===== src/rtl/uart_tx_arbiter.sv =====
// -----------------------------------------------------------------------------
// uart_tx_arbiter
//
// Round-robin arbiter and byte sequencer sharing one UART TX bit engine among
// NREQ byte sources. A granted source keeps ownership for up to BURST bytes or
// until it flags its last byte. One tx_start pulse is issued per byte, and the
// next byte is accepted only after the transmitter's busy window has closed.
//
// Parameters:
//   NREQ     number of requesters (2..8)
//   BURST    maximum bytes per grant (1..15)
//   TIMEOUT  idle-owner release limit in clk cycles (used with the macro below)
//
// Ports:
//   clk          system clock, all logic on posedge
//   rst          synchronous active-high reset
//   req_valid    [NREQ]    requester i presents a byte
//   req_data     [8*NREQ]  byte of requester i on [8i+7:8i]
//   req_last     [NREQ]    presented byte ends its message
//   req_ready    [NREQ]    one-hot accept strobe (valid & ready = accepted)
//   grant        [NREQ]    one-hot current owner, 0 when idle
//   grant_id     [3]       binary owner index, 0 when idle
//   tx_start     one-cycle start pulse to the UART TX
//   tx_data      [8]       byte to send, held until the next accepted byte
//   tx_busy      UART TX frame in progress
//   timeout_err  one-cycle pulse when an idle owner is forcibly released
//
// Build option:
//   UART_ARB_TIMEOUT_EN  when defined, an owner that presents no byte for
//                        TIMEOUT cycles in GRANT loses its grant. When
//                        undefined, no counter exists and timeout_err is 0.
//
// State table:
//   S_IDLE      | no owner; pick next requester round-robin from ptr
//   S_GRANT     | owner holds grant; ready only while tx_busy is low
//   S_ISSUE     | tx_start pulse for the byte just accepted
//   S_WAIT_ACK  | waiting for the UART to raise tx_busy
//   S_WAIT_DONE | waiting for tx_busy to fall; then next byte or release
// -----------------------------------------------------------------------------
module uart_tx_arbiter #(
  parameter int NREQ    = 4,
  parameter int BURST   = 4,
  parameter int TIMEOUT = 12500
) (
  input  logic              clk,
  input  logic              rst,
  input  logic [NREQ-1:0]   req_valid,
  input  logic [8*NREQ-1:0] req_data,
  input  logic [NREQ-1:0]   req_last,
  output logic [NREQ-1:0]   req_ready,
  output logic [NREQ-1:0]   grant,
  output logic [2:0]        grant_id,
  output logic              tx_start,
  output logic [7:0]        tx_data,
  input  logic              tx_busy,
  output logic              timeout_err
);

  typedef enum logic [2:0] {
    S_IDLE,
    S_GRANT,
    S_ISSUE,
    S_WAIT_ACK,
    S_WAIT_DONE
  } state_t;

  state_t state;
  state_t state_nxt;

  logic [2:0] ptr;
  logic [3:0] byte_cnt;
  logic       last_flag;

  // Requester signals widened to 8 entries so a 3-bit index always fits
  // exactly, whatever NREQ is.
  logic [7:0] valid_ext;
  logic [7:0] last_ext;
  logic [7:0] data_arr [8];

  always_comb begin
    valid_ext = '0;
    last_ext  = '0;
    for (int i = 0; i < 8; i++) data_arr[i] = '0;
    for (int i = 0; i < NREQ; i++) begin
      valid_ext[i] = req_valid[i];
      last_ext[i]  = req_last[i];
      data_arr[i]  = req_data[8*i +: 8];
    end
  end

  // Round-robin pick: first valid requester at or above ptr, wrapping.
  logic            pick_found;
  logic [2:0]      pick_id;
  logic [3:0]      cand;
  logic [NREQ-1:0] pick_onehot;

  always_comb begin
    pick_found = 1'b0;
    pick_id    = '0;
    cand       = '0;
    for (int k = 0; k < NREQ; k++) begin
      cand = {1'b0, ptr} + 4'(k);
      if (cand >= 4'(NREQ)) cand = cand - 4'(NREQ);
      if (!pick_found && valid_ext[cand[2:0]]) begin
        pick_found = 1'b1;
        pick_id    = cand[2:0];
      end
    end
    pick_onehot = '0;
    for (int i = 0; i < NREQ; i++) begin
      pick_onehot[i] = pick_found && (pick_id == 3'(i));
    end
  end

  logic       own_valid;
  logic       own_last;
  logic [7:0] own_data;
  logic       accept;
  logic       burst_end;
  logic       frame_done;
  logic       timeout_hit;
  logic       release_grant;

  assign own_valid  = valid_ext[grant_id];
  assign own_last   = last_ext[grant_id];
  assign own_data   = data_arr[grant_id];
  assign accept     = (state == S_GRANT) && own_valid && !tx_busy;
  assign burst_end  = last_flag || (byte_cnt == 4'(BURST - 1));
  assign frame_done = (state == S_WAIT_DONE) && !tx_busy;

  assign release_grant = (frame_done && burst_end) || timeout_hit;

`ifdef UART_ARB_TIMEOUT_EN
  // Counts GRANT cycles in which the owner presents nothing; held at zero
  // outside GRANT so every entry into GRANT starts a fresh window.
  logic [13:0] idle_cnt;

  always_ff @(posedge clk) begin
    if (rst) begin
      idle_cnt <= '0;
    end else if (state != S_GRANT) begin
      idle_cnt <= '0;
    end else if (!own_valid) begin
      idle_cnt <= idle_cnt + 14'd1;
    end
  end

  assign timeout_hit = (state == S_GRANT) && !own_valid &&
                       (idle_cnt == 14'(TIMEOUT - 1));
`else
  logic unused_timeout;
  assign unused_timeout = (TIMEOUT == 0);
  assign timeout_hit    = 1'b0;
`endif

  assign timeout_err = timeout_hit;

  always_ff @(posedge clk) begin
    if (rst) state <= S_IDLE;
    else     state <= state_nxt;
  end

  always_comb begin
    state_nxt = state;
    tx_start  = 1'b0;
    req_ready = '0;
    case (state)
      S_IDLE: begin
        if (pick_found) state_nxt = S_GRANT;
      end
      S_GRANT: begin
        // Ready is gated by tx_busy so a frame still in flight after a reset
        // can never be overlapped.
        for (int i = 0; i < NREQ; i++) begin
          req_ready[i] = (grant_id == 3'(i)) && !tx_busy;
        end
        if (accept)           state_nxt = S_ISSUE;
        else if (timeout_hit) state_nxt = S_IDLE;
      end
      S_ISSUE: begin
        tx_start  = 1'b1;
        state_nxt = S_WAIT_ACK;
      end
      S_WAIT_ACK: begin
        if (tx_busy) state_nxt = S_WAIT_DONE;
      end
      S_WAIT_DONE: begin
        if (!tx_busy) state_nxt = burst_end ? S_IDLE : S_GRANT;
      end
      default: state_nxt = S_IDLE;
    endcase
  end

  always_ff @(posedge clk) begin
    if (rst) begin
      grant     <= '0;
      grant_id  <= '0;
      tx_data   <= 8'h00;
      ptr       <= '0;
      byte_cnt  <= '0;
      last_flag <= 1'b0;
    end else begin
      if ((state == S_IDLE) && pick_found) begin
        grant    <= pick_onehot;
        grant_id <= pick_id;
        byte_cnt <= '0;
      end
      if (accept) begin
        tx_data   <= own_data;
        last_flag <= own_last;
      end
      if (frame_done && !burst_end) begin
        byte_cnt <= byte_cnt + 4'd1;
      end
      if (release_grant) begin
        grant    <= '0;
        grant_id <= '0;
        // Previous owner drops to lowest priority on the next pick.
        ptr      <= (grant_id == 3'(NREQ - 1)) ? 3'd0 : grant_id + 3'd1;
      end
    end
  end

endmodule


===== config.mk =====
export PLATFORM = asap7
export DESIGN_NAME = uart_tx_arbiter
export DESIGN_NICKNAME = d
export VERILOG_FILES = /design/src/rtl/uart_tx_arbiter.sv
export SDC_FILE = /design/constraint.sdc
export NUM_CORES = 1
export LEC_CHECK = 0
export BUFFER_PORTS_ARGS = -buffer_cell BUFx2_ASAP7_75t_R
export CAP_MARGIN = 20
export CORE_UTILIZATION = 49
export CORNER = WC
export DETAILED_ROUTE_END_ITERATION = 12
export GPL_TIMING_DRIVEN = 0
export PLACE_DENSITY = 0.9
export RECOVER_POWER = 50
export SLEW_MARGIN = 15
export SYNTH_ARGS = -nofsm -noshare
export SYNTH_HDL_FRONTEND = slang
export SYNTH_SLANG_ARGS = --single-unit

===== constraint.sdc =====
# times in ps, capacitances in fF
create_clock -name clk -period 460 [get_ports clk]
set_input_delay 46 -clock clk [delete_from_list [all_inputs] [get_ports clk]]
set_output_delay 46 -clock clk [all_outputs]
set_load 2 [all_outputs]

== Word-level counts from Yosys, hierarchy flattened ==
Cells that the tools add are included.
Operators by class
  $add $sub $neg: 9
  multiply operators: 0
  divide/modulo/power cells: 0
  order comparisons: 10
  equal/unequal tests: 15
  shift-type cells: 0
  muxes and demuxes: 38
  bitwise gates (word level): 1
  reduce and logical (&&, ||, !) cells: 29
Operators by type and width (number)
  $mux W3: 13
  $bmux W8 S3: 1
  $lt A3 B4 Y1 const B: 5
  $bmux W1 S3: 6
  $eq A3 B2 Y1 const B: 6
  $logic_and A1 B1 Y1: 17
  $mux W8: 2
  $pmux W3 S5: 1
  $ge A4 B3 Y1 const B: 3
  $mux W1: 12
  $mux W4: 3
  $sub A3 B3 Y3 const B: 4
  $eq A3 B1 Y1 const B: 3
  $logic_not A3 Y1: 3
  $add A3 B2 Y4 const B: 2
  $ne A2 B2 Y1 const B: 4
  $logic_not A1 Y1: 5
  $add A3 B1 Y4 const B: 1
  $add A4 B1 Y4 const B: 1
  $eq A4 B2 Y1 const B: 1
  $ge A4 B4 Y1 const B: 1
  $not A3 Y4: 1
  $reduce_and A4 Y1: 1
  $add A3 B1 Y3 const B: 1
  other kinds (5): 5
Word-level totals
  bits in registers: 26
  latch bits: 0
  RAM bits: 0
  ROM bits: 0
  input port bits: 43
  word-level logic and storage cells: 109
  memories: 0

== Depth between registers and ports, before layout ==
Gate-level depths: netlist (run 1).
  depth after elaboration: 17
  depth in mapped cells: 9

== Least setup slack after synthesis (run 1) ==
OpenSTA, ideal clock, no wires.
  path type: register to register
  start point: register ptr[1]
  end point: register grant[2]
  arrival: 419.2 ps
  setup slack: 14.0 ps
  stages on the path, launching flop included: 10
  path buffers: 3
  period minus slack after synthesis: 446.0 ps
  cells stage by stage: DFFHQNx1 BUFx3 NAND2x1 OA21x2 OA21x2 AO31x2 BUFx3 AND2x2 OA211x2 BUFx6f
Between the ends
  word-level cells in the longest chain between the ends: 16
Ends and longest elaborated chain
  start: declaration: RTL line 70  | logic [2:0] ptr;
  start signal: assignment: RTL line 219  | ptr <= (grant_id == 3'(NREQ - 1)) ? 3'd0 : grant_id + 3'd1;
  branches (longest 16 deep; another with $add A3 B1 Y4)
  end signal: assignment: RTL line 204  | grant <= pick_onehot;
  end: declaration: RTL line 51  | output logic [NREQ-1:0] grant,
Several ways; the timed one is not identified. The select of a mux whose other input is x is not followed.
A chain may end at the register's enable or synchronous reset.

== Worst setup path after layout (run 1) ==
  start point: register ptr[1]
  end point: register grant[0]
Between the ends
  word-level cells in the longest chain between the ends: 16
Ends and longest elaborated chain
  branches (longest 16 deep; another with $add A3 B1 Y4)
Several ways; the timed one is not identified. The select of a mux whose other input is x is not followed.

==> impl_metrics.csv, run 1 <==
group,metric,value,unit
logic_synthesis,ys_top_cells_by_area,"DFFHQNx1 (24%), OA211x2 (11%), NAND2x1 (11%)",
floorplanning,coreArea,59.2,µm²
logic_synthesis,synth_top_cell_by_area,"DFFHQNx1",
outcome,status,"complete, no violations",
global_route,grt.overflow.total,0,
logic_synthesis,synth_warnings,1,
floorplanning,ios,64,
cells_and_area,fin_util,0.655,
power_and_ir_drop,peakVddDrop,2590,µV
clocking,h-tree-depth,1,
clocking,clock_latency,78,ps
drt,postRouteAntennaNets,0,
clocking,cts_made_buffers,3,
sta,relSlewSlack,0.679,
power_and_ir_drop,pwr_density_cell,5450,nW/µm²
setup_path,worstSetupEndpointType,"flip-flop",
logic_synthesis,synth_top_area_frac,0.240,
setup_path,crit_family,"compound AO/OA/AOI/OAI gates",
cells_and_area,drive_gt1_frac,0.497,
floorplanning,start_util,0.514,
setup_path,critPathArrivalTime,521,ps
logic_synthesis,postSynthCellCount,269,
setup_path,max_stage_delay,123,ps
logic_synthesis,synth-seq-cells,25,
cells_and_area,stdcell_count,406,
job,maxCapViolCount,0,
drt,drt-initial-drc-count,58,
logic_synthesis,ys.flop_type,"DFFHQNx1",
sta,finalSetupViolCount,0,
power_and_ir_drop,p_leak,516,nW
drt,vias,2698,
drt,drt-total-wl,721,µm
place,globalplace.congestion,0.585,
hold_path,hp-class,"in -> reg",
sta,worstMarginPinSlew,103,ps
cells_and_area,diodes,0,
place,dp_cells,386,
logic_synthesis,yosysSeqAreaShare,0.240,
clocking,tritoncts,"done",
logic_synthesis,syn_area_per_cell,0.113,µm²
setup_path,path_buf_inv,2,
sta,slew_viol_final,0,
place,dpl.hpwl,554,µm
clocking,cts-root-buf,"BUFx2",
logic_synthesis,ys_async_sr_fraction,0,
setup_path,required,525,ps
global_route,grt_pass1_wl,1110,µm
drt,avgViaCountPerCell,6.65,
clocking,cts_sinks,25,
setup_path,crit_slowest_cell,"DFFHQNx1",
sta,fmax,2200,MHz
floorplanning,die_area,97.6,µm²
clocking,clockBufferDepth,2,
logic_synthesis,synth.distinct_cells,31,
floorplanning,row_count,28,
setup_path,cp_max_fo,5,
logic_synthesis,syn_area,30.4,µm²
floorplanning,fp.dieH,9.88,µm
setup_path,critPathLaunchType,"flip-flop",
floorplanning,fp.dieW,9.88,µm
setup_path,crit_chain,"BUFx6f > AND2x4 > AO32x1 > NOR3x1 > AO31x2 > BUFx6f > AO31x2 > AND4x1",
global_route,track_usage,0.0871,
sta,hold_viol_final,0,
setup_path,worstSetupPathType,"reg -> reg",
global_route,grt_max_degree,16,
place,port_buffers,60,
drt,drc,0,
cells_and_area,layout.nets,394,
drt,wire_per_inst,1.78,µm
sta,min_period,455,ps
global_route,grt_pass1_vias,2453,
clocking,clk_pin_slew,73,ps
cells_and_area,syn_to_final_growth,27.5,%
sta,fin_skew,8.17,ps
sta,timing.final.crit_share,0.989,
drt,first_pass_iters,3,
## cells in the final DEF (no fill, tap or decap)
master	netlist	layout
BUFx2	15	90
INVx1	49	47
NAND2x1	38	36
OA211x2	29	29
DFFHQNx1	25	25
OA21x2	21	21
AND3x1	12	12
AOI211x1	10	10
AND2x2	8	7
OR3x1	6	6
BUFx6f	2	6
AOI21x1	5	5
AO21x1	5	5
BUFx3	4	4
OR4x1	4	4
OR2x2	4	4
NOR2x1	4	4
AND4x1	4	4
OAI21x1	3	3
AO32x1	3	3
AO31x2	3	3
AO221x1	3	3
NAND3x1	3	3
INVx2	0	2
NAND2x2	0	2
AOI221x1	2	2
TIELOx1	1	2
XOR2x2	1	1
BUFx12f	1	1
AND2x4	0	1
NOR3x1	1	1
OA222x2	1	1
XNOR2x2	1	1
OAI22x1	1	1
BUFx24	0	1
## Yosys cell counts, types with 2 or more instances
master	instances
OA21x2	21
AOI21x1	5
INVx1	49
OR4x1	4
AO32x1	3
AO21x1	5
NAND2x1	38
AO221x1	3
NAND3x1	3
OR2x2	4
AO31x2	3
AND2x2	8
OA211x2	29
OAI21x1	3
AOI221x1	2
BUFx2	15
NOR2x1	4
BUFx3	4
OR3x1	6
DFFHQNx1	25
AOI211x1	10
AND4x1	4
AND3x1	12
BUFx6f	2
## area by class of cell
type	instances	area (µm²)
fillers	315	20.4
tie cells	2	0.0875
repair buffers	77	5.85
inverters	49	2.17
well taps	56	1.63
plain buffers	21	1.98
clock buffers	4	0.656
multi-input cells	172	19.1
flip-flops and latches	25	7.29
## registers in the layout (all words and copies together) (netlist names)
| register | count |
|---|---|
| tx_data | 8 |
| byte_cnt | 4 |
| last_flag | 1 |
| grant | 4 |
| state | 3 |
| grant_id | 2 |
| ptr | 3 |
## per-stage QoR
stage	hold slack (ps)	worst slack [ps]	instance area [µm²]	setup TNS [ps]	power, mW
floorplan	39.0	14.0	30.5	0	0.141
global placement	76.9	-8.43	36.5	-8.43	0.160
detailed placement	79.0	-16.5	36.5	-22.2	0.161
CTS	5.14	0.0137	37.5	0	0.201
global route	4.50	-1.15	38.8	-1.55	0.218
finish	5.57	4.85	38.8	0	0.211
## timing repair
item                       in CTS  in global routing
hold endpoints to repair        2                  0
resized for setup               4                  8
setup buffers                   2                 13
gates cloned                    0                  1
setup endpoints to repair       6                  6
pin swaps                       3                  6
hold buffers                    1                  0
## logic make-up after synthesis
| family | share of synthesized area |
|---|---|
| flops | 0.240 |
| xor+xnor | 0.0105 |
| compound gates | 0.357 |
| simple gates | 0.255 |
| other cells | 0.00144 |
| buf+inv | 0.136 |
## metal layers
metal  global-route usage  vias up  wire length (µm)
M4                 0.0260       56                72
M6                      0        0                 0
M7                      0        -                 0
M3                  0.170      179               346
M2                  0.190     1383               247
M1                      -     1080                 -
M5                 0.0375        0                55
## tightest hold or removal path: cells and delay by family
kind,cells,cell delay [ps]
buffers and inverters,2,52
AO/OA/AOI/OAI,1,18
## worst paths after layout
check,depth (start not counted),end,slack (ps),startpoint
worst min-delay path,3,tx_data[4]$_SDFFE_PP0P_,6,rst
worst max register to register,8,grant[0]$_SDFFE_PP0P_,5,ptr[1]$_SDFFE_PP0P_
worst max-delay path,8,grant[0]$_SDFFE_PP0P_,5,ptr[1]$_SDFFE_PP0P_
worst min register to register,1,tx_data[3]$_SDFFE_PP0P_,83,tx_data[3]$_SDFFE_PP0P_
## power breakdown
part	switching, mW	internal [mW]
Clock	0.0168	0.0224
Sequential	0.00444	0.0630
Combinational	0.0508	0.0533
Power figures use the tool's default switching activity.
==> run 2, diff against run 1 <==
--- a/config.mk
+++ b/config.mk
@@ -11,7 +11,7 @@
 export CORNER = WC
 export DETAILED_ROUTE_END_ITERATION = 12
 export GPL_TIMING_DRIVEN = 0
-export PLACE_DENSITY = 0.9
+export PLACE_DENSITY = 0.76
 export RECOVER_POWER = 50
 export SLEW_MARGIN = 15
 export SYNTH_ARGS = -nofsm -noshare
==> impl_metrics.csv, run 2 (synthesized netlist as in run 1, its figures left out) <==
group,metric,value,unit
setup_path,cp_max_fo,7,
outcome,status,"complete, no violations",
clocking,clock_latency,77,ps
sta,hold_viol_final,0,
clocking,cts_made_buffers,3,
drt,wire_per_inst,1.61,µm
global_route,track_usage,0.0806,
cells_and_area,stdcell_count,397,
cells_and_area,largest-register,"tx_data",
global_route,grt_pass1_vias,2351,
setup_path,required,550,ps
place,globalplace.congestion,0.541,
floorplanning,fp.dieW,9.88,µm
global_route,grt_use_m3,0.144,
cells_and_area,largest_register_ffs,8,
job,maxCapViolCount,0,
cells_and_area,drive_gt1_frac,0.478,
setup_path,worstSetupEndpointType,"flip-flop",
setup_path,critPathLaunchType,"flip-flop",
cells_and_area,layout.nets,385,
floorplanning,ios,64,
place,dpl.hpwl,513,µm
drt,first_pass_iters,3,
sta,slew_viol_final,0,
place,dp_cells,386,
sta,timing.final.crit_share,0.975,
cells_and_area,final_cell_area,37.8,µm²
floorplanning,coreArea,59.2,µm²
floorplanning,die_area,97.6,µm²
global_route,use_m4,0.0248,
floorplanning,row_count,28,
sta,relSlewSlack,0.682,
drt,avgViaCountPerCell,6.43,
clocking,tritoncts,"done",
cells_and_area,diodes,0,
sta,fin_skew,8.38,ps
place,port_buffers,60,
drt,postRouteAntennaNets,0,
clocking,clockBufferDepth,2,
clocking,h-tree-depth,1,
cells_and_area,syn_to_final_growth,24.4,%
power_and_ir_drop,peakVddDrop,2350,µV
global_route,grt_pass1_wl,1040,µm
sta,fmax,2230,MHz
drt,drt-total-wl,640,µm
clocking,clk_pin_slew,72,ps
clocking,cts_sinks,25,
power_and_ir_drop,p_leak,496,nW
power_and_ir_drop,pwr_density_cell,5260,nW/µm²
global_route,grt.overflow.total,0,
floorplanning,fp.dieH,9.88,µm
sta,finalSetupViolCount,0,
setup_path,worstSetupPathType,"reg -> reg",
cells_and_area,reg_top3,"tx_data (8), byte_cnt (4), grant (4)",
global_route,m2_usage,0.187,
cells_and_area,layout_commonest_cell,"BUFx2",
floorplanning,start_util,0.514,
global_route,globalRoute.busiestLayer,"M2",
clocking,cts-root-buf,"BUFx2",
place,place_area,36.5,µm²
cells_and_area,final_cell_mix,"BUFx2 (82), INVx1 (48), NAND2x1 (37)",
drt,drt-initial-drc-count,31,
global_route,grt_max_degree,16,
drt,drc,0,
hold_path,hp-class,"in -> reg",
sta,worstMarginPinSlew,102,ps
sta,min_period,449,ps
drt,vias,2553,
setup_path,critPathArrivalTime,538,ps
[run 2: cell count changes in the layout (fill, tap and decap cells not counted), sizes merged]
cell  previous run  this run
BUF            102        93
[run 2: path summary, 6_finish.rpt]
| kind | depth (start not counted) | slack, ps | to | startpoint |
|---|---|---|---|---|
| max | 8 | 11 | grant[2]$_SDFFE_PP0P_ | ptr[0]$_SDFFE_PP0P_ |
| min | 3 | 3 | tx_data[4]$_SDFFE_PP0P_ | rst |
| max reg2reg | 8 | 11 | grant[2]$_SDFFE_PP0P_ | ptr[0]$_SDFFE_PP0P_ |
| min reg2reg | 1 | 83 | tx_data[1]$_SDFFE_PP0P_ | tx_data[1]$_SDFFE_PP0P_ |
[run 2: cell type report]
cell class,count,area [µm²]
Fill cell,354,21.4
Multi-Input combinational cell,172,19.0
Sequential cell,25,7.29
Timing Repair Buffer,67,4.97
Inverter,49,2.16
Buffer,22,2.04
Tap cell,56,1.63
Clock buffer,4,0.656
Tie cell,2,0.0875
[run 2: critical path, stage by stage, from the launching register on]
cell	delay (ps)
DFFHQNx1	95
BUFx6f	39
INVx1	34
AND4x1	57
NOR3x1	38
AO31x2	38
AO221x1	63
OA211x2	68
BUFx6f	27
[run 2: power by group]
group	switching, mW	internal (mW)	total (mW)
Clock	0.0165	0.0224	0.0389
Combinational	0.0469	0.0454	0.0927
Sequential	0.00454	0.0630	0.0676
[run 2: what timing repair did]
action | 4_1_cts | 5_1_grt
setup buffers | 1 | 5
gates resized for setup | 1 | 3
hold buffers | 1 | 0
pin swaps | 0 | 2
endpoints found under the setup margin | 5 | 6
endpoints found under the hold margin | 2 | 0
[run 2: metrics by stage]
stage	worst slack [ps]	total power, mW	hold slack (ps)	util	TNS (ps)
after detailed placement	-13.3	0.160	78.3	0.616	-17.1
after floorplan	14.0	0.141	39.0	-	0
after global placement	-13.0	0.160	77.3	0.616	-15.5
after CTS	6.32	0.198	3.27	0.631	0
final	11.5	0.199	3.00	0.639	0
after global routing	-0.553	0.206	1.18	0.639	-0.553
[run 2: layer usage]
metal  vias up  share of wire  wire length [µm]
M1        1062              -                 -
M2        1296           0.40               255
M7           -              0                 0
M4          54          0.083                53
M6           0              0                 0
M5           0          0.086                55
M3         141           0.43               275
==> run 3, diff against run 2 <==
--- a/config.mk
+++ b/config.mk
@@ -5,13 +5,15 @@
 export SDC_FILE = /design/constraint.sdc
 export NUM_CORES = 1
 export LEC_CHECK = 0
+export ABC_AREA = 1
 export BUFFER_PORTS_ARGS = -buffer_cell BUFx2_ASAP7_75t_R
 export CAP_MARGIN = 20
-export CORE_UTILIZATION = 49
+export CORE_UTILIZATION = 48
 export CORNER = WC
+export CTS_CLUSTER_SIZE = 10
 export DETAILED_ROUTE_END_ITERATION = 12
 export GPL_TIMING_DRIVEN = 0
-export PLACE_DENSITY = 0.76
+export PLACE_DENSITY = 0.75
 export RECOVER_POWER = 50
 export SLEW_MARGIN = 15
 export SYNTH_ARGS = -nofsm -noshare
==> impl_metrics.csv, run 3 <==
group,metric,value,unit
floorplanning,start_util,0.493,
floorplanning,fp.dieH,9.72,µm
setup_path,cp_common_cell,"OAI21x1",
sta,timing.final.crit_share,1.00,
sta,finalSetupViolCount,1,
sta,worstMarginPinSlew,78.6,ps
logic_synthesis,ys_async_sr_fraction,0,
place,port_buffers,61,
clocking,clk_pin_slew,69,ps
power_and_ir_drop,pwr_density_cell,5690,nW/µm²
power_and_ir_drop,clock_power_share,0.131,
floorplanning,die_area,94.4,µm²
hold_path,hold_end,"byte_cnt[1]$_SDFFE_PP0P_",
drt,drt-initial-drc-count,36,
logic_synthesis,synth.distinct_cells,30,
setup_path,critPathArrivalTime,514,ps
place,globalplace.congestion,0.580,
hold_path,min_from,"rst",
cells_and_area,final_cell_mix,"BUFx2 (89), INVx1 (38), NAND2x1 (30)",
clocking,clockBufferDepth,2,
power_and_ir_drop,power_switching,0.0774,mW
sta,fin_skew,9.87,ps
setup_path,max_stage_delay,100,ps
global_route,grt_pass1_wl,976,µm
setup_path,worstSetupEndpointType,"flip-flop",
power_and_ir_drop,peakVddDrop,1390,µV
place,dp_slack,-6.96,ps
drt,wl_m2,212,µm
sta,hold-worst-slack,10.4,ps
setup_path,worstSetupPathType,"reg -> reg",
sta,min_period,460,ps
power_and_ir_drop,totalPowerFinal,0.211,mW
sta,rsz0062_at_grt,"true",
cells_and_area,largest_register_ffs,8,
cells_and_area,layout_commonest_cell,"BUFx2",
power_and_ir_drop,p_comb_frac,0.538,
setup_path,required,514,ps
drt,vias,2408,
setup_path,critPathLaunchType,"flip-flop",
drt,drc,0,
logic_synthesis,syn_area_per_cell,0.113,µm²
logic_synthesis,postSynthCellCount,253,
cells_and_area,drive_gt1_frac,0.458,
logic_synthesis,yosysMostFrequentCell,"INVx1",
clocking,h-tree-depth,1,
cells_and_area,largest-register,"tx_data",
drt,dr_wl_m3,289,µm
sta,worst_slack,-0.0386,ps
setup_path,worst-r2r-cell-count,9,
setup_path,crit_chain,"BUFx12 > XNOR2x1 > OAI21x1 > AOI21x1 > NOR3x2 > NAND2x1 > OAI21x1 > AO21x1 > NOR2x2",
job,maxCapViolCount,0,
hold_path,hold_depth,3,
setup_path,r2r-start,"ptr[0]$_SDFFE_PP0P_",
drt,postRouteAntennaNets,0,
drt,avgViaCountPerCell,6.17,
place,dpl.hpwl,483,µm
clocking,cts-root-buf,"BUFx2",
setup_path,cp_max_fo,10,
hold_path,hp-class,"in -> reg",
setup_path,crit_slowest_cell,"DFFHQNx1",
logic_synthesis,synth-seq-cells,25,
cells_and_area,reg_top3,"tx_data (8), byte_cnt (4), grant (4)",
outcome,status,"finished with violations",
logic_synthesis,ys_top_cells_by_area,"DFFHQNx1 (25%), NAND2x1 (10%), AOI21x1 (6.5%)",
cells_and_area,syn_to_final_growth,29.5,%
clocking,cts_made_buffers,3,
global_route,grt.overflow.total,0,
drt,drt-total-wl,596,µm
logic_synthesis,ys.flop_type,"DFFHQNx1",
sta,slew_viol_final,0,
cells_and_area,layout.nets,378,
logic_synthesis,synth_top_cell_by_area,"DFFHQNx1",
logic_synthesis,synth_warnings,1,
logic_synthesis,syn_area,28.6,µm²
floorplanning,fp.dieW,9.72,µm
global_route,grt_pass1_vias,2361,
power_and_ir_drop,p_leak,488,nW
power_and_ir_drop,switching_share,0.367,
sta,relSlewSlack,0.754,
floorplanning,ios,64,
clocking,cts_sinks,25,
global_route,grt_max_degree,15,
sta,fmax,2170,MHz
logic_synthesis,ys_top_cells_by_count,"INVx1 (36), NAND2x1 (34), DFFHQNx1 (25)",
clocking,clock_latency,76,ps
drt,first_pass_iters,2,
global_route,track_usage,0.0781,
floorplanning,row_count,28,
drt,wl_m4,37,µm
drt,wire_per_inst,1.53,µm
logic_synthesis,yosysSeqAreaShare,0.255,
setup_path,r2r-end,"state[0]$_SDFFE_PP0P_",
power_and_ir_drop,p_int,0.133,mW
sta,hold_viol_final,0,
outcome,violations,"negative setup slack",
setup_path,r2r_slack,-0.04,ps
logic_synthesis,synth_top_area_frac,0.255,
power_and_ir_drop,seq_power_share,0.330,
floorplanning,coreArea,58.0,µm²
cells_and_area,diodes,0,
clocking,tritoncts,"done",
[run 3: cell count changes in the layout (fill, tap and decap cells not counted), moves of 9 or more]
cell / before / now
AOI211x1: 10 / 0
OA211x2: 29 / 11
AOI21x1: 5 / 16
AO22x1: 0 / 9
INVx1: 48 / 38
OA21x2: 21 / 6
[run 3: power groups by stage]
stage / Clock (mW) / Sequential [mW] / Combinational [mW]
2_1_floorplan: 0 / 0.0721 / 0.0797
3_3_place_gp: 0 / 0.0726 / 0.0980
3_5_place_dp: 0 / 0.0729 / 0.0983
4_1_cts: 0.0282 / 0.0698 / 0.112
5_1_grt: 0.0296 / 0.0702 / 0.119
6_report: 0.0277 / 0.0696 / 0.113
[run 3: how the worst max path moves through the flow]
| stage | startpoint | endpoint | slack (ps) | depth (start not counted) |
|---|---|---|---|---|
| 2_1_floorplan | state[0]$_SDFFE_PP0P_ | state[0]$_SDFFE_PP0P_ | 26 | 9 |
| 3_3_place_gp | ptr[0]$_SDFFE_PP0P_ | state[0]$_SDFFE_PP0P_ | -4 | 9 |
| 3_5_place_dp | ptr[0]$_SDFFE_PP0P_ | state[0]$_SDFFE_PP0P_ | -7 | 9 |
| 4_1_cts | ptr[0]$_SDFFE_PP0P_ | state[1]$_SDFFE_PP0P_ | 1 | 11 |
| 5_1_grt | ptr[0]$_SDFFE_PP0P_ | state[0]$_SDFFE_PP0P_ | -18 | 9 |
| 6_report | ptr[0]$_SDFFE_PP0P_ | state[0]$_SDFFE_PP0P_ | -0.04 | 9 |
[run 3: timing repair]
action | 4_1_cts | 5_1_grt
hold buffers | 1 | 0
setup buffers | 11 | 2
cloned | 1 | 0
gates resized for setup | 4 | 12
setup endpoints to repair | 7 | 9
pin swaps | 10 | 11
endpoints found under the hold margin | 2 | 0
[run 3: metal layers]
layer | vias up | GRT usage | part of all wire
M4 | 58 | 0.0194 | 0.062
M1 | 978 | - | -
M3 | 136 | 0.157 | 0.48
M7 | - | 0 | 0
M5 | 0 | 0.0479 | 0.096
M6 | 0 | 0 | 0
M2 | 1236 | 0.156 | 0.36
[run 3: kinds of logic after synthesis]
group                  synth area share
other                           0.00153
AO/OA/AOI/OAI                     0.297
XOR/XNOR                         0.0122
buffers and inverters             0.142
flip-flops                        0.255
AND/OR/NAND/NOR                   0.292
[run 3: layout make-up]
type	count	area [µm²]
fill	346	21.0
multi-input combinational	161	17.8
sequential	25	7.29
timing repair buffer	76	5.76
buffer	23	2.03
inverter	43	2.03
tap	56	1.63
clock buffer	4	0.423
tie	2	0.0875
[run 3: worst max-delay path: cells and delay by family (launching register included)]
kind	cells	cell delay [ps]
xor gates and xnor gates	1	42
and+or+nand+nor	3	84
DFF	1	100
buffers and inverters	1	54
AOI/OAI and AO/OA	4	155
[run 3: per-stage QoR]
| step | instances | TNS, ps | cell area [µm²] | utilization |
|---|---|---|---|---|
| final | 390 | -0.0386 | 37.0 | 0.639 |
| after global routing | 390 | -111 | 37.0 | 0.639 |
| after CTS | 388 | 0 | 36.4 | 0.628 |
| after detailed placement | 371 | -7.78 | 34.7 | 0.599 |
| after global placement | 371 | -3.56 | 34.7 | 0.599 |
| after floorplan | 254 | 0 | 28.6 | - |
